$ cat src/rtl/bus_source_driver.sv
// Bus source mux: on each slow strobe, captures the lowest-index enabled source; 1-CLK latency, holds until next strobe, no backpressure.
// Define BUS_CONFLICT_CHECK_EN to flag multi-driver strobes on the sticky BUS_ERR (cleared by ERR_CLR); otherwise BUS_ERR is 0.
module bus_source_driver #(
  parameter int N_SRC = 8,
  parameter int WIDTH = 16
) (
  input  logic                   CLK,
  input  logic                   RST,
  input  logic                   SLOW_CLOCK_STRB,
  input  logic [N_SRC*WIDTH-1:0] SRC_DATA,
  input  logic [N_SRC-1:0]       OUT_EN,
  input  logic                   BYTE_EN,
  input  logic                   ERR_CLR,
  output logic [WIDTH-1:0]       BUS,
  output logic                   BUS_VALID,
  output logic [3:0]             BUS_SRC,
  output logic                   BUS_ERR,
  output logic [7:0]             XFER_CNT
);

  typedef enum logic {IDLE, DRIVE} state_t;

  state_t           state_q;
  logic [WIDTH-1:0] bus_q;
  logic [3:0]       src_q;
  logic [7:0]       cnt_q;
  logic             err_q;

  logic [3:0]       sel_idx_d;
  logic [WIDTH-1:0] sel_word_d;
  logic [WIDTH-1:0] bus_d;

  // Scan downward so the lowest set index is the last one written and wins.
  always_comb begin
    sel_idx_d  = '0;
    sel_word_d = '0;
    for (int i = N_SRC - 1; i >= 0; i--) begin
      if (OUT_EN[i]) begin
        sel_idx_d  = 4'(i);
        sel_word_d = SRC_DATA[i*WIDTH +: WIDTH];
      end
    end
    bus_d = BYTE_EN ? {{(WIDTH-8){1'b0}}, sel_word_d[7:0]} : sel_word_d;
  end

  always_ff @(posedge CLK) begin
    if (RST) begin
      state_q <= IDLE;
      bus_q   <= '0;
      src_q   <= '0;
      cnt_q   <= '0;
    end else if (SLOW_CLOCK_STRB) begin
      if (|OUT_EN) begin
        state_q <= DRIVE;
        bus_q   <= bus_d;
        src_q   <= sel_idx_d;
        cnt_q   <= cnt_q + 8'd1;
      end else begin
        state_q <= IDLE;
        bus_q   <= '0;
        src_q   <= '0;
      end
    end
  end

`ifdef BUS_CONFLICT_CHECK_EN
  logic conflict_d;
  assign conflict_d = (OUT_EN & (OUT_EN - 1'b1)) != '0;

  // A new conflict on the same edge as ERR_CLR keeps the flag set.
  always_ff @(posedge CLK) begin
    if (RST) begin
      err_q <= 1'b0;
    end else if (SLOW_CLOCK_STRB && conflict_d) begin
      err_q <= 1'b1;
    end else if (ERR_CLR) begin
      err_q <= 1'b0;
    end
  end
`else
  logic unused_err_clr;
  assign unused_err_clr = ERR_CLR;
  assign err_q          = 1'b0;
`endif

  assign BUS       = bus_q;
  assign BUS_VALID = (state_q == DRIVE);
  assign BUS_SRC   = src_q;
  assign BUS_ERR   = err_q;
  assign XFER_CNT  = cnt_q;

endmodule
$ cat config.mk
export PLATFORM = asap7
export DESIGN_NAME = bus_source_driver
export DESIGN_NICKNAME = d
export VERILOG_FILES = /design/src/rtl/bus_source_driver.sv
export SDC_FILE = /design/constraint.sdc
export NUM_CORES = 1
export LEC_CHECK = 0
export ABC_AREA = 1
export BUFFER_PORTS_ARGS = -buffer_cell BUFx2_ASAP7_75t_R
export CORE_ASPECT_RATIO = 1.2
export CORE_MARGIN = 1.2
export CORE_UTILIZATION = 35
export CORNER = WC
export DETAILED_ROUTE_END_ITERATION = 10
export GPL_ROUTABILITY_DRIVEN = 0
export HOLD_SLACK_MARGIN = 8.0
export PLACE_DENSITY = 0.65
export SYNTH_ARGS = -nofsm -noshare
export SYNTH_HDL_FRONTEND = slang
export SYNTH_SLANG_ARGS = --single-unit
$ cat constraint.sdc
# times in ps, capacitances in fF
create_clock -name CLK -period 390 [get_ports CLK]
set_input_delay 58.5 -clock CLK [delete_from_list [all_inputs] [get_ports CLK]]
set_output_delay 58.5 -clock CLK [all_outputs]
set_load 0.5 [all_outputs]
$ cat asap7_excerpts/config.mk
# From asap7/config.mk (excerpt)
# A value set with ?= is a default, which the design's own settings replace.
export DONT_USE_CELLS          = *x1p*_ASAP7* *xp*_ASAP7*
export DONT_USE_CELLS          += SDF* ICG*
export PLACE_DENSITY ?= 0.60
export MIN_ROUTING_LAYER       ?= M2
export MIN_CLK_ROUTING_LAYER   ?= M4
export MAX_ROUTING_LAYER       ?= M7
$ cat asap7_excerpts/tech.lef
# From asap7/lef/asap7_tech_1x_201209.lef (excerpt)
LAYER M1
  TYPE ROUTING ;
  DIRECTION VERTICAL ;
  PITCH 0.036 ;
  WIDTH 0.018 ;
END M1
LAYER M2
  TYPE ROUTING ;
  DIRECTION HORIZONTAL ;
  WIDTH 0.018 ;
  PITCH 0.045 0.036 ;
END M2
LAYER M3
  TYPE ROUTING ;
  DIRECTION VERTICAL ;
  PITCH 0.036 ;
  WIDTH 0.018 ;
END M3
LAYER M4
  TYPE ROUTING ;
  DIRECTION HORIZONTAL ;
  PITCH 0.048 ;
  WIDTH 0.024 ;
END M4
LAYER M5
  TYPE ROUTING ;
  DIRECTION VERTICAL ;
  PITCH 0.048 ;
  WIDTH 0.024 ;
END M5
LAYER M6
  TYPE ROUTING ;
  DIRECTION HORIZONTAL ;
  PITCH 0.064 ;
  WIDTH 0.032 ;
END M6
LAYER M7
  TYPE ROUTING ;
  DIRECTION VERTICAL ;
  PITCH 0.064 ;
  WIDTH 0.032 ;
  TYPE ROUTING ;
  DIRECTION VERTICAL ;
END M7
# From asap7/lef/asap7sc7p5t_28_R_1x_220121a.lef (excerpt)
SITE asap7sc7p5t
  CLASS CORE ;
  SIZE 0.054 BY 0.270 ;
END asap7sc7p5t
$ cat asap7_excerpts/setRC.tcl
# From asap7/setRC.tcl (excerpt)
# Resistance in kohm and capacitance in fF, per um of wire. Final timing uses extracted values instead.
set_layer_rc -layer M2 -resistance 4.62311E-02 -capacitance 1.84542E-01
set_layer_rc -layer M3 -resistance 3.63251E-02 -capacitance 1.53955E-01
set_layer_rc -layer M4 -resistance 2.03083E-02 -capacitance 1.89434E-01
set_layer_rc -layer M5 -resistance 1.93005E-02 -capacitance 1.71593E-01
set_layer_rc -layer M6 -resistance 1.18619E-02 -capacitance 1.76146E-01
set_layer_rc -layer M7 -resistance 1.25311E-02 -capacitance 1.47030E-01
set_wire_rc -signal -resistance 3.23151E-02 -capacitance 1.73323E-01
set_wire_rc -clock -resistance 5.13971E-02 -capacitance 1.44549E-01
$ cat asap7_excerpts/cells.lib
/* An excerpt, not the whole library; the values are those that the flow read. Cells: for some kinds
   of gate, the type with the most total area after synthesis of run 1. Some cells of the worst
   setup path after synthesis of run 1 are included. Some of that path's arcs have their delay
   table, with only the index points near the path's slews and loads. All files have the units and
   conditions of the first. Everything else is left out. */
/* asap7/lib/NLDM/asap7sc7p5t_AO_RVT_SS_nldm_211120.lib.gz */
library (asap7sc7p5t_AO_RVT_SS_nldm_211120) {
  delay_model : table_lookup;
  capacitive_load_unit (1,ff);
  leakage_power_unit : "1pW";
  time_unit : "1ps";
  voltage_unit : "1V";
  input_threshold_pct_fall : 50;
  input_threshold_pct_rise : 50;
  nom_temperature : 100;
  nom_voltage : 0.63;
  output_threshold_pct_fall : 50;
  output_threshold_pct_rise : 50;
  slew_lower_threshold_pct_fall : 10;
  slew_lower_threshold_pct_rise : 10;
  slew_upper_threshold_pct_fall : 90;
  slew_upper_threshold_pct_rise : 90;
  operating_conditions (PVT_0P63V_100C) {
    process : 1;
    temperature : 100;
    voltage : 0.63;
  }
  lu_table_template (delay_template_7x7_x1) {
    variable_1 : input_net_transition;
    variable_2 : total_output_net_capacitance;
  }
  cell (AOI21x1_ASAP7_75t_R) {
    area : 0.11664;
    leakage_power () {
      value : 1808.77;
    }
    pin (Y) {
      direction : output;
      function : "(!A1 * !B) + (!A2 * !B)";
      max_capacitance : 23.04;
      timing () {
        related_pin : "A1";
        timing_sense : negative_unate;
        timing_type : combinational;
        cell_rise (delay_template_7x7_x1) {
          index_1 ("10, 20");
          index_2 ("5.76, 11.52");
          values ( \
            "48.1686, 84.6802", \
            "50.7573, 87.3244" \
          );
        }
      }
    }
    pin (A1) {
      direction : input;
      capacitance : 1.02945;
      rise_capacitance : 1.02081;
      fall_capacitance : 1.02945;
    }
    pin (A2) {
      direction : input;
      capacitance : 0.885352;
      rise_capacitance : 0.885352;
      fall_capacitance : 0.883103;
    }
    pin (B) {
      direction : input;
      capacitance : 1.06635;
      rise_capacitance : 1.06635;
      fall_capacitance : 1.06424;
    }
  }
}
/* asap7/lib/NLDM/asap7sc7p5t_INVBUF_RVT_SS_nldm_220122.lib.gz */
library (asap7sc7p5t_INVBUF_RVT_SS_nldm_211120) {
  lu_table_template (delay_template_7x7_x1) {
    variable_1 : input_net_transition;
    variable_2 : total_output_net_capacitance;
  }
  cell (BUFx4f_ASAP7_75t_R) {
    area : 0.11664;
    pin (Y) {
      direction : output;
      function : "A";
      max_capacitance : 184.32;
      timing () {
        related_pin : "A";
        timing_sense : positive_unate;
        timing_type : combinational;
        cell_rise (delay_template_7x7_x1) {
          index_1 ("5, 10");
          index_2 ("2.88, 5.76, 11.52, 23.04");
          values ( \
            "23.232, 28.4829, 38.1523, 56.8489", \
            "24.9774, 30.2299, 39.8975, 58.6257" \
          );
        }
      }
    }
    pin (A) {
      direction : input;
      capacitance : 0.948612;
      rise_capacitance : 0.948612;
      fall_capacitance : 0.947817;
    }
  }
}
/* asap7/lib/NLDM/asap7sc7p5t_OA_RVT_SS_nldm_211120.lib.gz */
library (asap7sc7p5t_OA_RVT_SS_nldm_211120) {
  cell (OAI21x1_ASAP7_75t_R) {
    area : 0.11664;
    leakage_power () {
      value : 1909.21;
    }
    pin (Y) {
      direction : output;
      function : "(!A1 * !A2) + (!B)";
      max_capacitance : 46.08;
    }
    pin (A1) {
      direction : input;
      capacitance : 1.02824;
      rise_capacitance : 1.02824;
      fall_capacitance : 1.01848;
    }
    pin (A2) {
      direction : input;
      capacitance : 0.874367;
      rise_capacitance : 0.874367;
      fall_capacitance : 0.872499;
    }
    pin (B) {
      direction : input;
      capacitance : 1.16756;
      rise_capacitance : 1.16664;
      fall_capacitance : 1.16756;
    }
  }
}
/* asap7/lib/NLDM/asap7sc7p5t_SEQ_RVT_SS_nldm_220123.lib */
library (asap7sc7p5t_SEQ_RVT_SS_nldm_220123) {
  cell (DFFHQNx1_ASAP7_75t_R) {
    area : 0.2916;
    leakage_power () {
      value : 3148.24;
    }
    pin (QN) {
      direction : output;
      function : "IQN";
      max_capacitance : 46.08;
    }
    pin (CLK) {
      direction : input;
      capacitance : 0.446638;
      rise_capacitance : 0.446567;
      fall_capacitance : 0.446638;
    }
    pin (D) {
      direction : input;
      capacitance : 0.524726;
      rise_capacitance : 0.524726;
      fall_capacitance : 0.518657;
    }
    ff (IQN,IQNN) {
      clocked_on : "CLK";
      next_state : "!D";
    }
  }
}
/* asap7/lib/NLDM/asap7sc7p5t_SIMPLE_RVT_SS_nldm_211120.lib.gz */
library (asap7sc7p5t_SIMPLE_RVT_SS_nldm_211120) {
  lu_table_template (delay_template_7x7_x1) {
    variable_1 : input_net_transition;
    variable_2 : total_output_net_capacitance;
  }
  cell (AND2x4_ASAP7_75t_R) {
    area : 0.1458;
    pin (Y) {
      direction : output;
      function : "(A * B)";
      max_capacitance : 184.32;
      timing () {
        related_pin : "B";
        timing_sense : positive_unate;
        timing_type : combinational;
        cell_rise (delay_template_7x7_x1) {
          index_1 ("20, 40");
          index_2 ("2.88, 5.76");
          values ( \
            "31.7077, 37.3114", \
            "37.8685, 43.4613" \
          );
        }
      }
    }
    pin (A) {
      direction : input;
      capacitance : 0.952813;
      rise_capacitance : 0.952813;
      fall_capacitance : 0.933266;
    }
    pin (B) {
      direction : input;
      capacitance : 0.914873;
      rise_capacitance : 0.914334;
      fall_capacitance : 0.914873;
    }
  }
  cell (NOR2x2_ASAP7_75t_R) {
    area : 0.1458;
    pin (Y) {
      direction : output;
      function : "(!A * !B)";
      max_capacitance : 92.16;
      timing () {
        related_pin : "A";
        timing_sense : negative_unate;
        timing_type : combinational;
        cell_fall (delay_template_7x7_x1) {
          index_1 ("10, 20, 40, 80");
          index_2 ("1.44, 2.88, 5.76");
          values ( \
            "13.6307, 17.3218, 24.4752", \
            "17.3394, 21.0261, 28.1682", \
            "23.4837, 28.217, 35.8655", \
            "32.3433, 38.6908, 49.063" \
          );
        }
      }
    }
    pin (A) {
      direction : input;
      capacitance : 1.81013;
      rise_capacitance : 1.75854;
      fall_capacitance : 1.81013;
    }
    pin (B) {
      direction : input;
      capacitance : 1.92722;
      rise_capacitance : 1.92722;
      fall_capacitance : 1.9247;
    }
  }
}
# Word-level counts from Yosys, hierarchy flattened
# Cells that the tools add are included.
# totals
register_bits,29
wordCells,27
# classes
muxes,20
addsub,1
reduce_logical,2
# op_table
op,count
$mux W16,10
$mux W4,7
$add A8 B1 Y8 const B,1
$reduce_or A8 Y1,1
$mux W3,2
$reduce_and A2 Y1,1
$mux W1,1

# Logic depth before layout (Yosys ltp)
# Gate-level depths: netlist of run 1.
# logic_depth
word_depth,10
mapped_depth,8
mapped_depth_nobuf,7

# Worst setup path after synthesis of run 1
# No wires, ideal clock.
# synth_timing
path_type,input to register
startpoint,in OUT_EN[1]
endpoint,"reg cnt_q[4], in the netlist XFER_CNT[4]"
required_ps,362.1
path_buffers,1
path_stages,8
arrival_ps,333.7
setup_time_ps,27.9
slack_ps,28.5
path_cell_list,BUFx4f NOR2x2 AND2x4 AOI21x1 INVx4 NOR2x1 AO21x1 AND2x4
# synth_via
elab_chain_cells,2
# synth_rtl
item,line,rtl
from (decl),11,"input logic [N_SRC-1:0] OUT_EN,"
$reduce_or A8 Y1,53,if (|OUT_EN) begin
$reduce_and A2 Y1 (no source line),--,
to (signal assigned),57,cnt_q <= cnt_q + 8'd1;
to (decl),26,logic [7:0] cnt_q;
# Every way passes these cells.
# A chain may end at the register's enable or synchronous reset.

# Worst setup path after layout of run 1
# layout_timing
startpoint,"reg cnt_q[0], in the netlist XFER_CNT[0]"
endpoint,"reg cnt_q[6], in the netlist XFER_CNT[6]"
# layout_via
elab_chain_cells,1
# layout_rtl
item,line
$add A8 B1 Y8,57
# Every way passes these cells.

# Cells and area after synthesis of run 1, for the excerpt's cell types
# synth_cells_by_type
lib_cell,count,area_um2
DFFHQNx1,28,8.165
AOI21x1,58,6.765
OAI21x1,34,3.966
BUFx4f,5,0.583
AND2x4,2,0.292
NOR2x2,2,0.292
other types (23),218,19.581
all cells,347,39.643

# Worst setup path after synthesis of run 1, arc by arc
# No wires, ideal clock.
# synth_launch
path_type,input to register
input_arrival_ps,58.5
# synth_arcs
lib_cell,arc,edge_in_out,in_slew_ps,fanout,load_fF,cell_delay_ps
BUFx4f,A to Y,rise to rise,0.0,10,5.97,27.1
NOR2x2,A to Y,rise to fall,27.1,6,4.88,28.7
AND2x4,B to Y,fall to fall,34.1,1,1.03,34.5
AOI21x1,A1 to Y,fall to rise,10.8,10,9.61,72.8
INVx4,A to Y,rise to fall,144.0,6,5.20,38.1
NOR2x1,B to Y,fall to rise,43.1,1,0.53,19.1
AO21x1,B to Y,rise to rise,24.4,1,0.91,27.6
AND2x4,B to Y,rise to rise,20.8,1,0.52,27.4
# synth_path_end
arrival_ps,333.7
required_ps,362.1
slack_ps,28.5

==> qor.txt, run 1 <==
CTS HTree Levels = 1
CTS tree = done
CTS Sinks = 28
Worst Path Max Fanout = 3
Nets = 662
Slew HR = 49.6%
Flop pwr share = 40.1%
I/O pins = 171
f_max = 2920 MHz
Leakage = 618 nW
Clk pwr share = 18.1%
Hold Path Cell Cnt = 3
status = complete, no violations
Reg2Reg Setup Slack = 47 ps
DRC viols = 0
unique cell type count in the Yosys netlist = 29
Register-to-Register Path Depth = 6
CP Launch Type = flop
Peak VDD IR = 1.54 mV
diodes inserted = 0
Setup-failing EPs final = 0
wl on M2 = 367 um
GRT Total Usage = 7.91%
PortBufs = 167
combinational share of power = 41.8%
Final Skew = 5.58 ps
clk slew on worst S/H paths = 45 ps
Clk Latency, worst-skew pair = 80 ps
hold wc startpoint = SRC_DATA[0]
crit path time final = 343 ps
area share of the largest cell type after synthesis = 20.6%
Die X-Extent = 12.1 um
biggest area consumer among synthesized cells = DFFHQNx1
vias in the first global route = 3863
Setup TNS = 0 ps
M3 wire length = 470 um
Final Slew Violations = 0
clk buf depth = 2
Crit path required time = 448 ps
reg2reg start = XFER_CNT[0]
Die Height = 14.1 um
Syn Area/Cell = 0.114 um2
CTS root buffer = BUFx4
synth top area cells = DFFHQNx1, AOI21x1, OAI21x1
Initial Util = 36.2%
drt total wl = 1130 um
die area = 170 um2
arrival time at the worst endpoint = 401 ps
DR WL M4 = 129 um
DR pass1 iterations = 4
HP Class = in -> reg
Site Rows = 42
global route total overflow = 0
kind of critical path = reg -> reg
ANT nets after route = 0
Pwr per Cell Area = 3260 mW/mm2
number of synthesis warnings = 1
Mapped Area = 39.6 um2
layout cell share with drive strength beyond 1 = 48.7%
mean routed wirelength per cell = 1.87 um
Critical Path End Type = flop
TritonCTS buffer count = 3
Synth Instances = 347
Worst Max-Slew Pin Slew = 161 ps
Sw Ratio = 32.7%
Via Count = 3720
RSZ-0062 raised after global routing = false
Net Sw Power = 0.0583 mW
largest net degree at the start of global routing = 31
Yosys reg bits = 28
maxcap violations = 0
sequential area share after synthesis = 20.6%
Hold Path Sink = BUS[0]
core area = 110 um2
Vias/cell = 6.16
1st-iter DRT viols = 66
hpwl dp = 1030 um
Area growth syn-to-layout = 38.0%
internal power = 0.119 mW
Tcrit/Tclk final = 87.9%
Worst R2R End = XFER_CNT[6]
post_cts resized = 0
prevailing post-synth register cell = DFFHQNx1
Post-synth ARST share = 0%
count of final hold-check violations = 0
Core Util, Final = 49.9%
global-route wire length before repair = 1770 um
-- what timing repair did --
action,in CTS,in global routing
endpoints found under the hold margin,6,0
setup buffers,0,0
hold buffers,6,0
-- Yosys cell counts, drive strengths merged (2+ instances only) --
cell type and instances:
XOR2 5, AO22 2, OA21 32, AO21 15
DFFHQN 28, NOR2 28, OAI21 34, NAND2 31
AOI21 58, AO221 13, AOI22 7, BUF 23
NAND3 4, AND3 4, INV 44, AND2 13
-- sequential cells by signal, summed over array words and instances, names as in the netlist --
signal and cells:
XFER_CNT 8, BUS_SRC 3, BUS_VALID 1, BUS 16
-- logic make-up after synthesis --
logic type,share of synthesized area [%]
AO/OA/AOI/OAI,47.4
XOR/XNOR,2.02
buffers and inverters,9.93
flip-flops,20.6
other,0.110
AND/OR/NAND/NOR,19.9
-- layer usage --
layer / track usage, % / up-vias / part of all wire, %
M6: 0 / 0 / 0
M1: - / 1529 / -
M7: 0 / - / 0
M2: 15.2 / 1830 / 33
M3: 13.9 / 244 / 42
M4: 3.74 / 115 / 11
M5: 6.50 / 2 / 14
-- layout make-up --
type	count	area (um2)
clock inverter	1	0.0729
tap	84	2.45
sequential	28	8.16
timing repair buffer	191	14.1
multi-input combinational	251	27.5
tie	2	0.0875
fill	684	54.9
inverter	44	2.01
clock buffer	3	0.306
-- worst max path at each step --
stage	to	cells past startpoint	start	slack [ps]
floorplan	XFER_CNT[4]	8	OUT_EN[1]	28
global placement	XFER_CNT[4]	8	OUT_EN[3]	19
detailed placement	XFER_CNT[4]	8	OUT_EN[3]	16
CTS	XFER_CNT[6]	6	XFER_CNT[0]	43
global route	XFER_CNT[6]	6	XFER_CNT[0]	34
finish	XFER_CNT[6]	6	XFER_CNT[0]	47
-- critical path: stages (launching register included) --
cell and delay [ps]:
DFFHQNx1 101, NOR2x1 43, NAND3x1 47, NOR3x1 39
XOR2x2 59, NAND2x1 14, AOI21x1 17
-- through the flow --
stage	setup WS (ps)	instances	power [mW]	hold slack (ps)	area, um2
floorplan	28.5	348	0.120	70.9	39.7
global placement	18.7	594	0.148	97.9	53.9
detailed placement	16.1	594	0.148	97.9	53.9
CTS	43.1	604	0.179	8.95	54.7
global route	34.4	604	0.185	9.77	54.7
finish	47.2	604	0.178	9.36	54.7
-- power by group through the flow --
stage / clock network [mW] / logic, mW / registers (mW)
floorplan: 0 / 0.0458 / 0.0743
global placement: 0 / 0.0735 / 0.0743
detailed placement: 0 / 0.0742 / 0.0743
CTS: 0.0326 / 0.0751 / 0.0714
global route: 0.0345 / 0.0789 / 0.0715
finish: 0.0323 / 0.0744 / 0.0714
-- layout by cell type (no fill, tap or decap) --
| cell type | instances |
|---|---|
| AND3x2 | 1 |
| INVx1 | 40 |
| AND2x4 | 2 |
| NOR2x1 | 26 |
| AOI21x1 | 58 |
| DFFHQNx1 | 28 |
| AO221x1 | 13 |
| AO22x1 | 2 |
| AO21x1 | 15 |
| OAI21x1 | 34 |
| INVx3 | 1 |
| AND2x2 | 11 |
| INVx2 | 3 |
| BUFx5 | 2 |
| BUFx3 | 1 |
| INVx4 | 1 |
| OR3x1 | 1 |
| AOI221x1 | 1 |
| BUFx6f | 1 |
| BUFx2 | 187 |
| OR4x1 | 1 |
| NOR2x2 | 2 |
| AOI22x1 | 7 |
| NAND2x1 | 31 |
| OA211x2 | 1 |
| XOR2x2 | 5 |
| NOR3x1 | 1 |
| NAND3x1 | 4 |
| BUFx4 | 3 |
| TIELOx1 | 2 |
| OA21x2 | 32 |
| AND3x1 | 3 |
Note: power is estimated with default switching activity, not from simulation.
==> run 2, diff against run 1 <==
Settings changed: RECOVER_POWER set to 25.
==> qor.txt, run 2 (synthesis gave the netlist of run 1 again) <==
Critical-path top delay cell = DFFHQNx1 (unchanged)
die area = 170 um2 (unchanged)
Final Slew Violations = 0 (unchanged)
Vias/cell = 6.16 (unchanged)
Leakage = 613 nW (was 618 nW)
Final Skew = 5.58 ps (unchanged)
Sw Ratio = 32.7% (about the same)
Site Rows = 42 (unchanged)
arrival time at the worst endpoint = 401 ps (about the same)
max FFs per register = 16 (unchanged)
Initial Util = 36.2% (unchanged)
Crit path required time = 448 ps (about the same)
crit path time final = 343 ps (unchanged)
M3 wire length = 471 um (was 470 um)
DR pass1 iterations = 4 (unchanged)
commonest non-fill, non-tap cell in the layout = BUFx2 (unchanged)
RSZ-0062 raised after global routing = false (unchanged)
power consumption = 0.178 mW (about the same)
1st-iter DRT viols = 70 (was 66)
largest net degree at the start of global routing = 31 (unchanged)
Die Height = 14.1 um (unchanged)
CP Launch Type = flop (unchanged)
CTS tree = done (unchanged)
CTS Sinks = 28 (unchanged)
layout cell share with drive strength beyond 1 = 48.5% (was 48.7%)
GRT Total Usage = 7.91% (unchanged)
ANT nets after route = 0 (unchanged)
CTS HTree Levels = 1 (unchanged)
maxcap violations = 0 (unchanged)
DRC viols = 0 (unchanged)
internal power = 0.119 mW (about the same)
Die X-Extent = 12.1 um (unchanged)
critical path's largest stage delay = 101 ps (about the same)
PortBufs = 167 (unchanged)
combinational share of power = 41.7% (was 41.8%)
Worst Path Max Fanout = 3 (unchanged)
Finished Cell Area = 54.5 um2 (was 54.7 um2)
clk buf depth = 2 (unchanged)
Area growth syn-to-layout = 37.5% (was 38.0%)
drt total wl = 1130 um (about the same)
Clk Latency, worst-skew pair = 80 ps (about the same)
Slew HR = 36.2% (was 49.6%)
Placed Instances = 594 (unchanged)
final std cells w/o fill = 604 (unchanged)
clk slew on worst S/H paths = 45 ps (about the same)
Via Count = 3720 (unchanged)
commonest cells after routing, fill and taps aside = BUFx2, AOI21x1, INVx1 (unchanged)
Flop pwr share = 40.2% (was 40.1%)
status = complete, no violations (unchanged)
placed cell area = 53.9 um2 (unchanged)
Critical Path End Type = flop (unchanged)
Worst Max-Slew Pin Slew = 204 ps (was 161 ps)
wl on M2 = 367 um (unchanged)
global-route wire length before repair = 1770 um (unchanged)
Tcrit/Tclk final = 87.9% (unchanged)
diodes inserted = 0 (unchanged)
Setup-failing EPs final = 0 (unchanged)
mean routed wirelength per cell = 1.87 um (about the same)
kind of critical path = reg -> reg (unchanged)
Post-CTS Setup Repair Bufs = 0 (unchanged)
CP Cell Sequence = NOR2x1 > NAND3x1 > NOR3x1 > XOR2x2 > NAND2x1 > AOI21x1 (unchanged)
hpwl dp = 1030 um (unchanged)
core area = 110 um2 (unchanged)
f_max = 2920 MHz (unchanged)
Setup TNS = 0 ps (unchanged)
DR WL M4 = 129 um (unchanged)
CTS root buffer = BUFx4 (unchanged)
vias in the first global route = 3863 (unchanged)
Pwr per Cell Area = 3260 mW/mm2 (about the same)
Clk pwr share = 18.2% (was 18.1%)
I/O pins = 171 (unchanged)
global route total overflow = 0 (unchanged)
Net Sw Power = 0.0582 mW (was 0.0583 mW)
TritonCTS buffer count = 3 (unchanged)
HP Class = in -> reg (unchanged)
Peak VDD IR = 1.73 mV (was 1.54 mV)
Nets = 662 (unchanged)
count of final hold-check violations = 0 (unchanged)
run 2: cell count changes in the layout (fill, tap and decap cells not counted):
cell	delta
BUFx5	-1
BUFx6f	-1
NOR2x1	+1
BUFx2	+2
NOR2x2	-1
run 2: area by class of cell:
type	instances	area [um2]
fillers	686	55.1
clock inverters	1	0.0729
multi-input cells	251	27.4
well taps	84	2.45
clock buffers	3	0.306
flip-flops and latches	28	8.16
repair buffers	191	14.0
tie cells	2	0.0875
inverters	44	2.01
run 2: power by group through the flow:
stage               clock [mW]  sequential (mW)  combinational, mW
CTS                     0.0326           0.0714             0.0751
global placement             0           0.0743             0.0735
finish                  0.0323           0.0714             0.0741
floorplan                    0           0.0743             0.0458
detailed placement           0           0.0743             0.0742
global route            0.0345           0.0715             0.0786
run 2: final timing paths:
| kind | endpoint | startpoint | slack, ps | depth (start not counted) |
|---|---|---|---|---|
| worst min register to register | BUS[9] | BUS[9] | 98 | 3 |
| worst max-delay path | XFER_CNT[6] | XFER_CNT[0] | 47 | 6 |
| worst min-delay path | BUS[0] | SRC_DATA[0] | 9 | 3 |
| worst max register to register | XFER_CNT[6] | XFER_CNT[0] | 47 | 6 |
run 2: timing repair:
item	4_1_cts	5_1_grt
resized for setup	0	0
hold endpoints to repair	6	0
hold buffers	6	0
run 2: metal layers:
metal	vias up	track usage [%]
M7	-	0
M6	0	0
M5	2	6.50
M4	115	3.74
M3	242	13.9
M2	1832	15.2
M1	1529	-
run 2: critical path: cells and delay by family, from the launching register on:
| family | cells | cell delay (ps) |
|---|---|---|
| flip-flops | 1 | 101 |
| AO/OA/AOI/OAI | 1 | 17 |
| XOR/XNOR | 1 | 59 |
| AND/OR/NAND/NOR | 4 | 143 |
run 2: metrics by stage:
| stage | worst slack, ps | util (%) | hold WS, ps |
|---|---|---|---|
| after floorplan | 28.5 | - | 70.9 |
| final | 47.2 | 49.7 | 9.36 |
| after global routing | 33.5 | 49.7 | 9.77 |
| after detailed placement | 16.1 | 49.1 | 97.9 |
| after CTS | 43.1 | 49.9 | 8.95 |
| after global placement | 18.7 | 49.1 | 97.9 |
